## config.mk

```make
export PLATFORM = asap7
export DESIGN_NAME = dtl_arbiter_2to1
export DESIGN_NICKNAME = d
export VERILOG_FILES = /design/src/rtl/dtl_arbiter_2to1.sv
export SDC_FILE = /design/constraint.sdc
export NUM_CORES = 1
export LEC_CHECK = 0
export ABC_CLOCK_PERIOD_IN_PS = 1135
export BUFFER_PORTS_ARGS = -buffer_cell BUFx2_ASAP7_75t_R
export CORE_AREA = 1 1 10.9 11.1
export CORNER = WC
export DETAILED_ROUTE_END_ITERATION = 12
export DIE_AREA = 0 0 11.9 12.1
export PLACE_DENSITY = 0.84
export REMOVE_ABC_BUFFERS = 1
export SKIP_CTS_REPAIR_TIMING = 1
export SLEW_MARGIN = 10
export SYNTH_ARGS = -nofsm -noshare
export SYNTH_HDL_FRONTEND = slang
export SYNTH_SLANG_ARGS = --single-unit
```

## constraint.sdc

```tcl
# times in ps, capacitances in fF
create_clock -name iClk -period 1135 [get_ports iClk]
set_input_delay 227 -clock iClk [delete_from_list [all_inputs] [get_ports iClk]]
set_output_delay 227 -clock iClk [all_outputs]
set_load 0.5 [all_outputs]
```

## src/rtl/dtl_arbiter_2to1.sv

```systemverilog
// Two-initiator, one-target DTL arbiter.
// Round-robin arbitration at command level. The grant is held until the
// transaction's last read or write beat completes, so bursts from the two
// masters never interleave. All handshakes pass through combinationally.
module dtl_arbiter_2to1 #(
   parameter int INTERFACE_WIDTH       = 32,
   parameter int INTERFACE_ADDR_WIDTH  = 32,
   parameter int INTERFACE_BLOCK_WIDTH = 5,
   parameter int INTERFACE_NUM_ENABLES = INTERFACE_WIDTH / 8
) (
   input  logic                             iClk,
   input  logic                             iReset,
   // master 0
   input  logic                             iM0_CommandValid,
   input  logic [INTERFACE_ADDR_WIDTH-1:0]  iM0_Address,
   input  logic                             iM0_CommandReadWrite,
   input  logic [INTERFACE_BLOCK_WIDTH-1:0] iM0_BlockSize,
   output logic                             oM0_CommandAccept,
   output logic                             oM0_ReadValid,
   output logic                             oM0_ReadLast,
   output logic [INTERFACE_WIDTH-1:0]       oM0_ReadData,
   input  logic                             iM0_ReadAccept,
   input  logic                             iM0_WriteValid,
   input  logic                             iM0_WriteLast,
   input  logic [INTERFACE_NUM_ENABLES-1:0] iM0_WriteEnable,
   input  logic [INTERFACE_WIDTH-1:0]       iM0_WriteData,
   output logic                             oM0_WriteAccept,
   // master 1
   input  logic                             iM1_CommandValid,
   input  logic [INTERFACE_ADDR_WIDTH-1:0]  iM1_Address,
   input  logic                             iM1_CommandReadWrite,
   input  logic [INTERFACE_BLOCK_WIDTH-1:0] iM1_BlockSize,
   output logic                             oM1_CommandAccept,
   output logic                             oM1_ReadValid,
   output logic                             oM1_ReadLast,
   output logic [INTERFACE_WIDTH-1:0]       oM1_ReadData,
   input  logic                             iM1_ReadAccept,
   input  logic                             iM1_WriteValid,
   input  logic                             iM1_WriteLast,
   input  logic [INTERFACE_NUM_ENABLES-1:0] iM1_WriteEnable,
   input  logic [INTERFACE_WIDTH-1:0]       iM1_WriteData,
   output logic                             oM1_WriteAccept,
   // slave
   output logic                             oS_CommandValid,
   output logic [INTERFACE_ADDR_WIDTH-1:0]  oS_Address,
   output logic                             oS_CommandReadWrite,
   output logic [INTERFACE_BLOCK_WIDTH-1:0] oS_BlockSize,
   input  logic                             iS_CommandAccept,
   input  logic                             iS_ReadValid,
   input  logic                             iS_ReadLast,
   input  logic [INTERFACE_WIDTH-1:0]       iS_ReadData,
   output logic                             oS_ReadAccept,
   output logic                             oS_WriteValid,
   output logic                             oS_WriteLast,
   output logic [INTERFACE_NUM_ENABLES-1:0] oS_WriteEnable,
   output logic [INTERFACE_WIDTH-1:0]       oS_WriteData,
   input  logic                             iS_WriteAccept,
   // status
   output logic                             oGrant,
   output logic                             oBusy
);

   typedef enum logic [1:0] {
      IDLE  = 2'd0,
      CMD   = 2'd1,
      READ  = 2'd2,
      WRITE = 2'd3
   } state_t;

   state_t state;
   logic   grant;        // master currently owning the slave
   logic   last_served;  // master that completed the most recent transaction

   // Signals of the granted master, selected by the grant register.
   logic                             g_cmd_valid;
   logic [INTERFACE_ADDR_WIDTH-1:0]  g_address;
   logic                             g_read_write;
   logic [INTERFACE_BLOCK_WIDTH-1:0] g_block_size;
   logic                             g_read_accept;
   logic                             g_write_valid;
   logic                             g_write_last;
   logic [INTERFACE_NUM_ENABLES-1:0] g_write_enable;
   logic [INTERFACE_WIDTH-1:0]       g_write_data;

   // Winner of an IDLE arbitration round.
   logic pick;

   // Select the granted master's request, command and write channel.
   always_comb begin
      g_cmd_valid    = grant ? iM1_CommandValid     : iM0_CommandValid;
      g_address      = grant ? iM1_Address          : iM0_Address;
      g_read_write   = grant ? iM1_CommandReadWrite : iM0_CommandReadWrite;
      g_block_size   = grant ? iM1_BlockSize        : iM0_BlockSize;
      g_read_accept  = grant ? iM1_ReadAccept       : iM0_ReadAccept;
      g_write_valid  = grant ? iM1_WriteValid       : iM0_WriteValid;
      g_write_last   = grant ? iM1_WriteLast        : iM0_WriteLast;
      g_write_enable = grant ? iM1_WriteEnable      : iM0_WriteEnable;
      g_write_data   = grant ? iM1_WriteData        : iM0_WriteData;
   end

   // Round-robin choice: a lone requester wins, a tie goes to whoever was not served last.
   always_comb begin
      if (iM0_CommandValid && iM1_CommandValid) begin
         pick = ~last_served;
      end else begin
         pick = iM1_CommandValid;
      end
   end

   // Transaction sequencer: arbitrate, forward the command, then hold until the last beat.
   always_ff @(posedge iClk) begin
      // NOTE: all state registers use non-blocking assignments so every
      // register samples the pre-edge values, independent of statement order.
      if (iReset) begin
         state       <= IDLE;
         grant       <= 1'b0;
         last_served <= 1'b1;
      end else begin
         case (state)
            IDLE: begin
               if (iM0_CommandValid || iM1_CommandValid) begin
                  grant <= pick;
                  state <= CMD;
               end
            end
            CMD: begin
               if (!g_cmd_valid) begin
                  // Command withdrawn before acceptance: abandon without
                  // counting it as served.
                  state <= IDLE;
               end else if (iS_CommandAccept) begin
                  state <= g_read_write ? READ : WRITE;
               end
            end
            READ: begin
               if (iS_ReadValid && g_read_accept && iS_ReadLast) begin
                  state       <= IDLE;
                  last_served <= grant;
               end
            end
            WRITE: begin
               if (g_write_valid && iS_WriteAccept && g_write_last) begin
                  state       <= IDLE;
                  last_served <= grant;
               end
            end
            default: state <= IDLE;
         endcase
      end
   end

   // Route handshakes and data for the current phase; everything else is held at zero.
   always_comb begin
      // NOTE: every output gets a default before the case statement so that
      // no path leaves a signal unassigned, which would infer a latch.
      oM0_CommandAccept   = 1'b0;
      oM1_CommandAccept   = 1'b0;
      oM0_ReadValid       = 1'b0;
      oM1_ReadValid       = 1'b0;
      oM0_ReadLast        = 1'b0;
      oM1_ReadLast        = 1'b0;
      oM0_ReadData        = '0;
      oM1_ReadData        = '0;
      oM0_WriteAccept     = 1'b0;
      oM1_WriteAccept     = 1'b0;
      oS_CommandValid     = 1'b0;
      oS_Address          = '0;
      oS_CommandReadWrite = 1'b0;
      oS_BlockSize        = '0;
      oS_ReadAccept       = 1'b0;
      oS_WriteValid       = 1'b0;
      oS_WriteLast        = 1'b0;
      oS_WriteEnable      = '0;
      oS_WriteData        = '0;
      case (state)
         CMD: begin
            oS_CommandValid     = g_cmd_valid;
            oS_Address          = g_address;
            oS_CommandReadWrite = g_read_write;
            oS_BlockSize        = g_block_size;
            if (grant) oM1_CommandAccept = iS_CommandAccept;
            else       oM0_CommandAccept = iS_CommandAccept;
         end
         READ: begin
            oS_ReadAccept = g_read_accept;
            if (grant) begin
               oM1_ReadValid = iS_ReadValid;
               oM1_ReadLast  = iS_ReadLast;
               oM1_ReadData  = iS_ReadData;
            end else begin
               oM0_ReadValid = iS_ReadValid;
               oM0_ReadLast  = iS_ReadLast;
               oM0_ReadData  = iS_ReadData;
            end
         end
         WRITE: begin
            oS_WriteValid  = g_write_valid;
            oS_WriteLast   = g_write_last;
            oS_WriteEnable = g_write_enable;
            oS_WriteData   = g_write_data;
            if (grant) oM1_WriteAccept = iS_WriteAccept;
            else       oM0_WriteAccept = iS_WriteAccept;
         end
         default: ;
      endcase
   end

   assign oGrant = grant;
   assign oBusy  = (state != IDLE);

endmodule

```

==> metrics.md, run 1 <==
| Metric | Value |
|---|---|
| Synth warn | `1` |
| Int Power | `0.03085 mW` |
| Largest net degree at the start of global routing | `83` |
| DR DRC count | `0` |
| Final Wtd Congestion | `0.6096` |
| Top cells by area, synth | `AND2x2, AO21x1, BUFx2, DFFHQNx1, AND3x1` |
| Die Span X | `11.90 um` |
| Slew @ Worst Pin | `193.0 ps` |
| Slew Limit Fails | `0` |
| Total power | `0.04726 mW` |
| Slew Limit Headroom | `39.68%` |
| I/O pin cnt | `346` |
| #FFs+latches synth | `4` |
| Ys flop type | `DFFHQNx1` |
| Crit path max-delay cell type | `DFFHQNx3` |
| CP Class | `register to primary output` |
| VDD IR max | `297.2 uV` |
| Remaining global-route overflow | `0` |
| Share of layout cells above drive strength 1 | `84.91%` |
| Core Footprint | `98.18 um^2` |
| Ys async rst share | `0%` |
| Mapped cell area | `33.86 um^2` |
| Cts bufs inserted | `3` |
| Via density | `5.884` |
| Max-cap viol count | `0` |
| Synth area leader | `AND2x2` |
| Crit-path cells | `BUFx12f -> INVx4 -> AND3x1 -> BUFx2 -> AND2x2 -> BUFx2` |
| Global-route wire length before repair | `2.257 mm` |
| Mean Syn Cell Area | `0.09004 um^2` |
| Drt wl/cell | `2.005 um` |
| CTS tree | `done` |
| Initial Util | `34.48%` |
| Non-Filler Instances | `770` |
| Final period utilization | `69.40%` |
| Clk buf depth | `2` |
| Data arrival, critical path | `561 ps` |
| Sw Ratio | `32.55%` |
| Fmax | `1.270 GHz` |
| Aggregate global-route resource usage | `12.21%` |
| Reg power frac | `9.3%` |
| CTS H-tree depth | `1` |
| Clk root buf | `BUFx2` |
| Pleak | `1030 nW` |
| Clk pwr share | `8.9%` |
| Clock latency on the worst-skew pair | `53 ps` |
| Register area share after synthesis | `3.445%` |
| CP Capture Type | `primary output` |
| Placed cells | `764` |
| Hold Crit Class | `register to register` |
| Area grow syn2layout | `75.62%` |
| Startpoint types | `register` |
| Cell repeated most along the worst path | `BUFx2` |
| Die area | `144.0 um^2` |
| Final core utilization | `60.56%` |
| Cells after Synth | `376` |
| WL final | `1.544 mm` |
| Endpoints failing setup | `0` |
| Critical Path RT | `908 ps` |
| Detail Route Antenna Nets | `0` |
| Dpl hpwl | `1.343 mm` |
| Number of global-route vias before repair | `4502` |
| Initial DRT Pass Iterations | `4` |
| Yosys cell types | `25` |
| Final Skew | `4.018 ps` |
| Clock Pin Slew Worst Setup and Hold Paths | `14 ps` |
| Post-route minimum period | `787.7 ps` |
| Nets | `891` |
| Most numerous cell in the Yosys netlist | `AND2x2` |
| Setup TNS | `0 ps` |
| Final hold violations | `0` |
| Fill count | `545` |
| Comb pwr share | `81.8%` |
| Die Span Y | `12.10 um` |
| Port Buffers | `345` |
| Max incr delay on CP | `139 ps` |
| Status | `finished clean` |
| Top cells by count, synth | `AND2x2, AO21x1, BUFx2` |
| Clk sink count | `4` |
| # rows | `37` |
| Synth top area share | `58.14%` |
| Routed vias | `4531` |
| Switching power | `0.01538 mW` |
| DRT iter0 DRCs | `65` |
| Cell area power density | `794.9 nW/um^2` |
| Crit-path max FO | `57` |
| RSZ-0062 raised after global routing | `false` |
| Antenna cells | `0` |
## kinds of logic (layout without fill, tap and decap cells)
family	count (synthesis)	after routing	synth area share (%)
AOI/OAI and AO/OA	89	89	24.33
buffers and inverters	42	362	9.647
DFF	4	4	3.445
and+or+nand+nor	241	241	62.58
## placed cells by master (no fill, tap or decap), drive strengths merged
master / n
AO32: 1
AO21: 80
BUF: 355
NAND2: 2
OR3: 2
AND4: 1
OAI21: 1
OA211: 2
AND2: 226
INV: 7
AND5: 1
AOI22: 1
OA31: 1
AND3: 8
NOR2: 1
OA21: 2
AOI211: 1
DFFHQN: 4
## layout make-up
cell class	instances	area, um^2	area share (%)
Multi-Input combinational cell	330	29.42	49.49
Timing Repair Buffer	351	26.03	43.77
Tap cell	74	2.158	3.629
Sequential cell	4	1.196	2.011
Inverter	7	0.3645	0.6130
Clock buffer	4	0.2916	0.4904
## state kept, by name, indices dropped and copies added (netlist names)
register     count
last_served      1
state            2
oGrant           1
## power groups by stage
stage	combinational (mW)	sequential (mW)	clock, mW
final	0.0386	0.00439	0.00423
after detailed placement	0.0373	0.00545	0
after CTS	0.0374	0.00537	0.00420
after global routing	0.0406	0.00444	0.00450
after floorplan	0.0211	0.00506	0
after global placement	0.0368	0.00541	0
## critical path: cells and delay by family, from the launching register on
family	cells	cell delay (ps)
buf+inv	4	243
flops	1	139
simple gates	2	122
## per-layer routing
metal	track usage (%)	routed length (um)	up-vias
M3	22.01	604	472
M2	21.58	430	2073
M1	-	-	1836
M4	11.30	368	150
M5	5.969	141	0
M6	0	0	0
M7	0	0	-
## worst paths after layout
kind	from	endpoint	slack, ps	cells after the start
max	oGrant	oM1_ReadValid	347	6
min reg2reg	last_served	last_served	107	2
max reg2reg	oGrant	state[0]	660	6
min	last_served	last_served	107	2
## stage by stage
stage | area [um^2] | setup slack, ps | hold WS (ps)
floorplan | 30.95 | 151.6 | 99.50
global placement | 58.58 | 318.6 | 104.7
detailed placement | 58.58 | 305.3 | 106.0
CTS | 58.87 | 249.2 | 106.1
global route | 59.46 | 320.9 | 109.1
finish | 59.46 | 347.3 | 107.1
No activity file was read; power rests on OpenSTA's default activity.
==> run 2: changes to the inputs <==
Settings changed: ABC_AREA from default to 1, ABC_CLOCK_PERIOD_IN_PS 1135 to 750, CORE_AREA 1 1 10.9 11.1 to default, CORE_ASPECT_RATIO from default to 1.1, CORE_MARGIN from default to 1, CORE_UTILIZATION from default to 34, DIE_AREA 0 0 11.9 12.1 to default.
Clock period 1135 ps to 750 ps, I/O delays scaled along.
==> run 2 against run 1 <==
Effect of this change:
- cell count fell by 7.5%
- count of clock-buffer cells in the layout did not move
- final area fell by 4.3%
- flip-flop and latch count did not move
- first-iteration DRC count rose by 7.7%
- power rose to 3.2 times the previous value
- worst hold slack improved by 3.0 ps
- largest power group unchanged
==> metrics.md, run 2 <==
| Metric | Value |
|---|---|
| Cell area power density | `2646 nW/um^2 (+230%)` |
| Slew Limit Fails | `0 (unchanged)` |
| Non-Filler Instances | `712 (-7.5%)` |
| VDD IR max | `997.7 uV (+240%)` |
| Most frequent cells in the layout | `BUFx2, OA21x2, AND3x1` |
| Clk sink count | `4 (unchanged)` |
| Max incr delay on CP | `162 ps (+22 ps)` |
| RSZ-0062 raised after global routing | `false` |
| Dpl hpwl | `1.405 mm (+4.6%)` |
| Sw Ratio | `40.75% (+8.2 points)` |
| Slew @ Worst Pin | `304.7 ps (+111.7 ps)` |
| Fill count | `523 (-4.0%)` |
| Yosys cell types | `26 (+4.0%)` |
| Register area share after synthesis | `3.646% (+0.20 points)` |
| Final non-filler cell area | `56.92 um^2 (-4.3%)` |
| Placed cells | `706 (-7.6%)` |
| Via density | `6.581 (+12%)` |
| Clk buf depth | `2 (unchanged)` |
| Area grow syn2layout | `77.94%` |
| Clock latency on the worst-skew pair | `52 ps (about the same)` |
| Die Span Y | `12.17 um (+0.60%)` |
| Hold Crit Class | `register to register` |
| Data arrival, critical path | `541 ps (-19 ps)` |
| CTS tree | `done` |
| Global-route wire length before repair | `2.324 mm (+3.0%)` |
| Xor-xnor portion of the synthesized cell area | `0% (unchanged)` |
| Simple-Gate Fraction of Synth Area | `29.40% (-33 points)` |
| #FFs+latches synth | `4 (unchanged)` |
| Main combinational cell family by area after synthesis | `compound AO/OA/AOI/OAI gates` |
| Synth top area share | `46.90% (-11 points)` |
| Slew Limit Headroom | `4.786% (-35 points)` |
| Adder-Cell Fraction of Synth Area | `0% (unchanged)` |
| # rows | `37 (unchanged)` |
| Max FFs per register | `2 (unchanged)` |
| Synth warn | `1 (unchanged)` |
| Top cells by count, synth | `OA21x2, AND3x1, BUFx2` |
| Fmax | `1.447 GHz` |
| I/O pin cnt | `346 (unchanged)` |
| DR DRC count | `0 (unchanged)` |
| Die Span X | `11.25 um (-5.5%)` |
| Reg with most FFs | `state` |
| Remaining global-route overflow | `0 (unchanged)` |
| Most numerous cell in the Yosys netlist | `OA21x2` |
| Area of the multi-input gates | `26.48 um^2 (-10%)` |
| Post-DP Area | `56.16 um^2 (-4.1%)` |
| Drt wl/cell | `2.296 um (+15%)` |
| CP Capture Type | `primary output` |
| Crit-path cells | `INVx6 -> NAND2x1 -> NAND3x2 -> INVx4 -> BUFx2` |
| Crit path max-delay cell type | `DFFHQNx3` |
| Grt M2 use | `24.68% (+3.1 points)` |
| CTS H-tree depth | `1 (unchanged)` |
| Final Wtd Congestion | `0.6384 (+4.7%)` |
| Antenna cells | `0 (unchanged)` |
| Status | `finished clean` |
| Compound-Gate Fraction of Synth Area | `53.37% (+29 points)` |
| Detail Route Antenna Nets | `0 (unchanged)` |
| Share of layout cells above drive strength 1 | `81.50% (-3.4 points)` |
| Ys flop type | `DFFHQNx1` |
| Most common cell after layout, fill and taps aside | `BUFx2` |
| Final hold violations | `0 (unchanged)` |
| Flop-to-flop setup slack | `210 ps (-450 ps)` |
| Critical Path RT | `600 ps (-308 ps)` |
| Seq. cell area | `1.196 um^2 (unchanged)` |
| Mapped cell area | `31.99 um^2 (-5.5%)` |
| Nets | `833 (-6.5%)` |
| Initial Util | `34.88% (+0.40 points)` |
| Core Footprint | `91.71 um^2 (-6.6%)` |
| Top cells by area, synth | `OA21x2, AND3x1, BUFx2, DFFHQNx1, AOI21x1` |
| Pleak | `972.7 nW (-5.6%)` |
| Aggregate global-route resource usage | `13.35% (+1.1 points)` |
| Endpoints failing setup | `0 (unchanged)` |
| Routed vias | `4686 (+3.4%)` |
| Post-route minimum period | `691.3 ps` |
| Clk root buf | `BUFx2` |
| Total power | `0.1506 mW (+220%)` |
| Cells after Synth | `325 (-14%)` |
| CP delay by family, top | `flip-flops` |
| CP Buf/Inv Count | `3 (-1)` |
| Clock Pin Slew Worst Setup and Hold Paths | `18 ps (+4 ps)` |
| DRT iter0 DRCs | `70 (+7.7%)` |
| Ys async rst share | `0% (unchanged)` |
| Startpoint types | `register` |
| Comb pwr share | `88.2% (+6.4 points)` |
| Cts bufs inserted | `3 (unchanged)` |
| Clk pwr share | `4.2% (-4.7 points)` |
| Mean Syn Cell Area | `0.09843 um^2 (+9.3%)` |
| Port Buffers | `345 (unchanged)` |
| Final period utilization | `92.17%` |
| Largest net degree at the start of global routing | `116 (+40%)` |
| Int Power | `0.08826 mW (+190%)` |
| Number of global-route vias before repair | `4453 (-1.1%)` |
| GRT busiest layer | `M3` |
| Switching power | `0.06136 mW (+300%)` |
| Setup TNS | `0 ps (unchanged)` |
| M4 global-route usage | `10.95% (-0.35 points)` |
| Max-cap viol count | `0 (unchanged)` |
| Final Skew | `3.901 ps (-0.1167 ps)` |
| Final core utilization | `62.07% (+1.5 points)` |
| Initial DRT Pass Iterations | `3 (-1)` |
| Synth area leader | `OA21x2` |
| WL final | `1.635 mm (+5.9%)` |
| Crit-path max FO | `115 (+100%)` |
| Grt M3 use | `24.81% (+2.8 points)` |
| Die area | `136.9 um^2 (-4.9%)` |
| Reg power frac | `7.5% (-1.8 points)` |
| CP Class | `register to primary output` |
==> run 2: worst paths after layout <==
kind | to | from | depth (start not counted)
worst max register to register | state[0] | oGrant | 7
worst min-delay path | last_served | last_served | 2
worst max-delay path | oS_CommandValid | oGrant | 5
worst min register to register | last_served | last_served | 2
==> run 2: final cells by class <==
cell class	count	share of cell area (%)
Tap cell	74	3.791
Timing Repair Buffer	350	45.52
Multi-Input combinational cell	263	46.52
Sequential cell	4	2.100
Clock buffer	4	0.5123
Inverter	17	1.563
==> run 2: power by group through the flow <==
stage | Combinational [mW] | Sequential, mW | Clock, mW
after detailed placement | 0.131 | 0.0115 | 0
after global placement | 0.129 | 0.0115 | 0
final | 0.133 | 0.0114 | 0.00636
after CTS | 0.131 | 0.0114 | 0.00646
after floorplan | 0.0798 | 0.0151 | 0
after global routing | 0.138 | 0.0116 | 0.00673
==> run 2: cells by family (layout without fill, tap and decap cells) <==
| logic type | after synthesis | count (layout) |
|---|---|---|
| AOI/OAI and AO/OA | 165 | 165 |
| and+or+nand+nor | 98 | 98 |
| buffers and inverters | 58 | 371 |
| DFF | 4 | 4 |
==> run 2: per-stage QoR <==
stage | worst slack, ps | hold slack (ps)
5_1_grt | 90.17 | 113.0
2_1_floorplan | -395.7 | 100.8
6_report | 58.73 | 110.0
3_5_place_dp | 149.4 | 110.1
3_3_place_gp | 154.9 | 108.7
4_1_cts | 90.63 | 110.4
==> run 2: tightest hold or removal path, cell delays in order, from the launching register on <==
cell and delay [ps]:
DFFHQNx1 82, AO21x1 34, NAND2x2 13
==> run 2: metal layers <==
| metal | vias to the layer above | routed length, um | part of all wire (%) |
|---|---|---|---|
| M7 | - | 0 | 0 |
| M6 | 0 | 0 | 0 |
| M1 | 1785 | - | - |
| M3 | 487 | 669 | 41 |
| M5 | 4 | 120 | 7.3 |
| M4 | 161 | 360 | 22 |
| M2 | 2249 | 483 | 30 |
==> run 3: changes to the inputs <==
Settings changed: CTS_BUF_LIST from default to BUFx16f_ASAP7_75t_R.
==> run 3 against run 2 <==
Effect of this change:
- global-route usage hardly changed
- first-iteration DRC count up 23%
- worst hold slack improved by 2.0 ps
- maximum frequency is 1.9% higher
- critical path depth unchanged
- sequential share of layout area barely moved
- die area stayed put
- cell count did not move
- utilization up 0.78 points
- combinational power hardly changed
- sequential power about the same
- flip-flop and latch count stayed put
- critical path type unchanged
==> metrics.md, run 3 (synthesis gave the netlist of run 2 again) <==
| Metric | Value |
|---|---|
| Status | `finished clean` |
| Cell area power density | `2950 nW/um^2 (+12%)` |
| Setup TNS | `0 ps (unchanged)` |
| Clock Pin Slew Worst Setup and Hold Paths | `10 ps (-8 ps)` |
| Data arrival, critical path | `528 ps (-13 ps)` |
| Slew Limit Headroom | `11.98% (+7.2 points)` |
| Detail Route Antenna Nets | `0 (unchanged)` |
| Core Footprint | `91.71 um^2 (unchanged)` |
| DR DRC count | `0 (unchanged)` |
| Worst hold path stage count | `2 (unchanged)` |
| Startpoint types | `register` |
| Area grow syn2layout | `80.17%` |
| Reg with most FFs | `state` |
| Total power | `0.1700 mW (+13%)` |
| CP Capture Type | `primary output` |
| Final Wtd Congestion | `0.6384 (unchanged)` |
| Final worst setup slack | `71.58 ps (+12.86 ps)` |
| Worst R2R Path Depth | `7 (unchanged)` |
| Largest net degree at the start of global routing | `116 (unchanged)` |
| Grt M2 use | `24.90% (+0.22 points)` |
| Clk pwr share | `15.1% (+11 points)` |
| Clk sink count | `4 (unchanged)` |
| Global-route wire length before repair | `2.333 mm (+0.39%)` |
| Max-cap viol count | `0 (unchanged)` |
| Area of the multi-input gates | `26.48 um^2 (unchanged)` |
| Via density | `6.528 (-0.81%)` |
| WL final | `1.635 mm (unchanged)` |
| Placed cells | `706 (unchanged)` |
| Sw Ratio | `37.17% (-3.6 points)` |
| Remaining global-route overflow | `0 (unchanged)` |
| VDD IR max | `1269 uV (+27%)` |
| M4 global-route usage | `11.13% (+0.18 points)` |
| Fill count | `518 (-0.96%)` |
| Initial Util | `34.88% (unchanged)` |
| Number of global-route vias before repair | `4454 (+0.022%)` |
| Die Span X | `11.25 um (unchanged)` |
| Cts bufs inserted | `3 (unchanged)` |
| Post-route minimum period | `678.4 ps (-12.86 ps)` |
| Initial DRT Pass Iterations | `3 (unchanged)` |
| Seq. cell area | `1.196 um^2 (unchanged)` |
| Slew @ Worst Pin | `281.7 ps (-23.01 ps)` |
| Die Span Y | `12.17 um (unchanged)` |
| Hold endpoint | `last_served` |
| CP Class | `register to primary output` |
| Max FFs per register | `2 (unchanged)` |
| Die area | `136.9 um^2 (unchanged)` |
| Nets | `833 (unchanged)` |
| Most frequent cells in the layout | `BUFx2, OA21x2, AND3x1` |
| Routed vias | `4648 (-0.81%)` |
| Final Skew | `1.194 ps (-2.707 ps)` |
| Worst flop-to-flop path endpoint | `state[0]` |
| Grt M3 use | `24.83% (about the same)` |
| Non-Filler Instances | `712 (unchanged)` |
| RR Startpoint | `oGrant` |
| DRT iter0 DRCs | `86 (+23%)` |
| Pre-CTS setup slack | `149.4 ps (unchanged)` |
| Endpoints failing setup | `0 (unchanged)` |
| Critical Path RT | `600 ps (about the same)` |
| Hold Crit Class | `register to register` |
| CTS tree | `done` |
| I/O pin cnt | `346 (unchanged)` |
| Fmax | `1.474 GHz (+1.9%)` |
| RSZ-0062 raised after global routing | `false` |
| Int Power | `0.1058 mW (+20%)` |
| # rows | `37 (unchanged)` |
| Clock latency on the worst-skew pair | `47 ps (-5 ps)` |
| Final hold violations | `0 (unchanged)` |
| Clk buf depth | `2 (unchanged)` |
| Slew Limit Fails | `0 (unchanged)` |
| Switching power | `0.06321 mW (+3.0%)` |
| Final period utilization | `90.46% (-1.7 points)` |
| Comb pwr share | `78.1% (-10 points)` |
| Port Buffers | `345 (unchanged)` |
| Antenna cells | `0 (unchanged)` |
| Aggregate global-route resource usage | `13.40% (+0.047 points)` |
| Flop-to-flop setup slack | `217 ps (+7 ps)` |
| Share of layout cells above drive strength 1 | `81.35% (-0.16 points)` |
| GRT busiest layer | `M2` |
| CTS H-tree depth | `1 (unchanged)` |
| Most common cell after layout, fill and taps aside | `BUFx2` |
| Pleak | `990.5 nW (+1.8%)` |
| Dpl hpwl | `1.405 mm (unchanged)` |
| Clk root buf | `BUFx16f` |
| Reg power frac | `6.7% (-0.8 points)` |
| Crit-path max FO | `115 (unchanged)` |
| Hold wc startpoint | `last_served` |
| Drt wl/cell | `2.296 um (unchanged)` |
==> run 3: cell types whose count changed in the layout (fill, tap and decap cells not counted) <==
cell and delta:
BUFx2 -4, INVx1 +1, BUFx16f +3
==> run 3: area by class of cell <==
type | instances | share of cell area [%]
Clock buffer | 3 | 1.670
Clock inverter | 1 | 0.07589
Inverter | 17 | 1.543
Multi-Input combinational cell | 263 | 45.94
Sequential cell | 4 | 2.074
Tap cell | 74 | 3.744
Timing Repair Buffer | 350 | 44.95
==> run 3: through the flow <==
step	utilization (%)	instance area, um^2	hold slack (ps)
after floorplan	-	28.53	100.8
after global placement	61.24	56.16	108.7
after detailed placement	61.24	56.16	110.1
after CTS	62.34	57.17	112.2
after global routing	62.85	57.63	116.0
final	62.85	57.63	112.0
==> run 3: power by group through the flow <==
stage	combinational [mW]	clock (mW)	sequential [mW]
floorplan	0.0798	0	0.0151
global placement	0.129	0	0.0115
detailed placement	0.131	0	0.0115
CTS	0.131	0.0259	0.0114
global route	0.138	0.0265	0.0117
finish	0.133	0.0258	0.0114
==> run 3: worst max-delay path, stage by stage, from the launching register on <==
cell,delay (ps)
DFFHQNx3,160
INVx6,104
NAND2x1,56
NAND3x2,50
INVx4,21
BUFx2,31
==> run 3: how the worst max path moves through the flow <==
stage | startpoint | to | slack, ps | cells past startpoint
final | oGrant | oS_CommandValid | 72 | 5
after global routing | oGrant | oS_Address[30] | 98 | 4
after CTS | oGrant | oS_Address[26] | 97 | 4
after floorplan | oGrant | oS_CommandValid | -396 | 4
after detailed placement | oGrant | oS_Address[5] | 149 | 4
after global placement | oGrant | oS_Address[10] | 155 | 4
==> run 3: per-layer routing <==
metal / share of wire [%] / up-vias / wire length [um]
M7: 0 / - / 0
M6: 0 / 0 / 0
M5: 7.3 / 4 / 120
M4: 22 / 159 / 359
M3: 41 / 481 / 667
M2: 30 / 2219 / 488
M1: - / 1785 / -
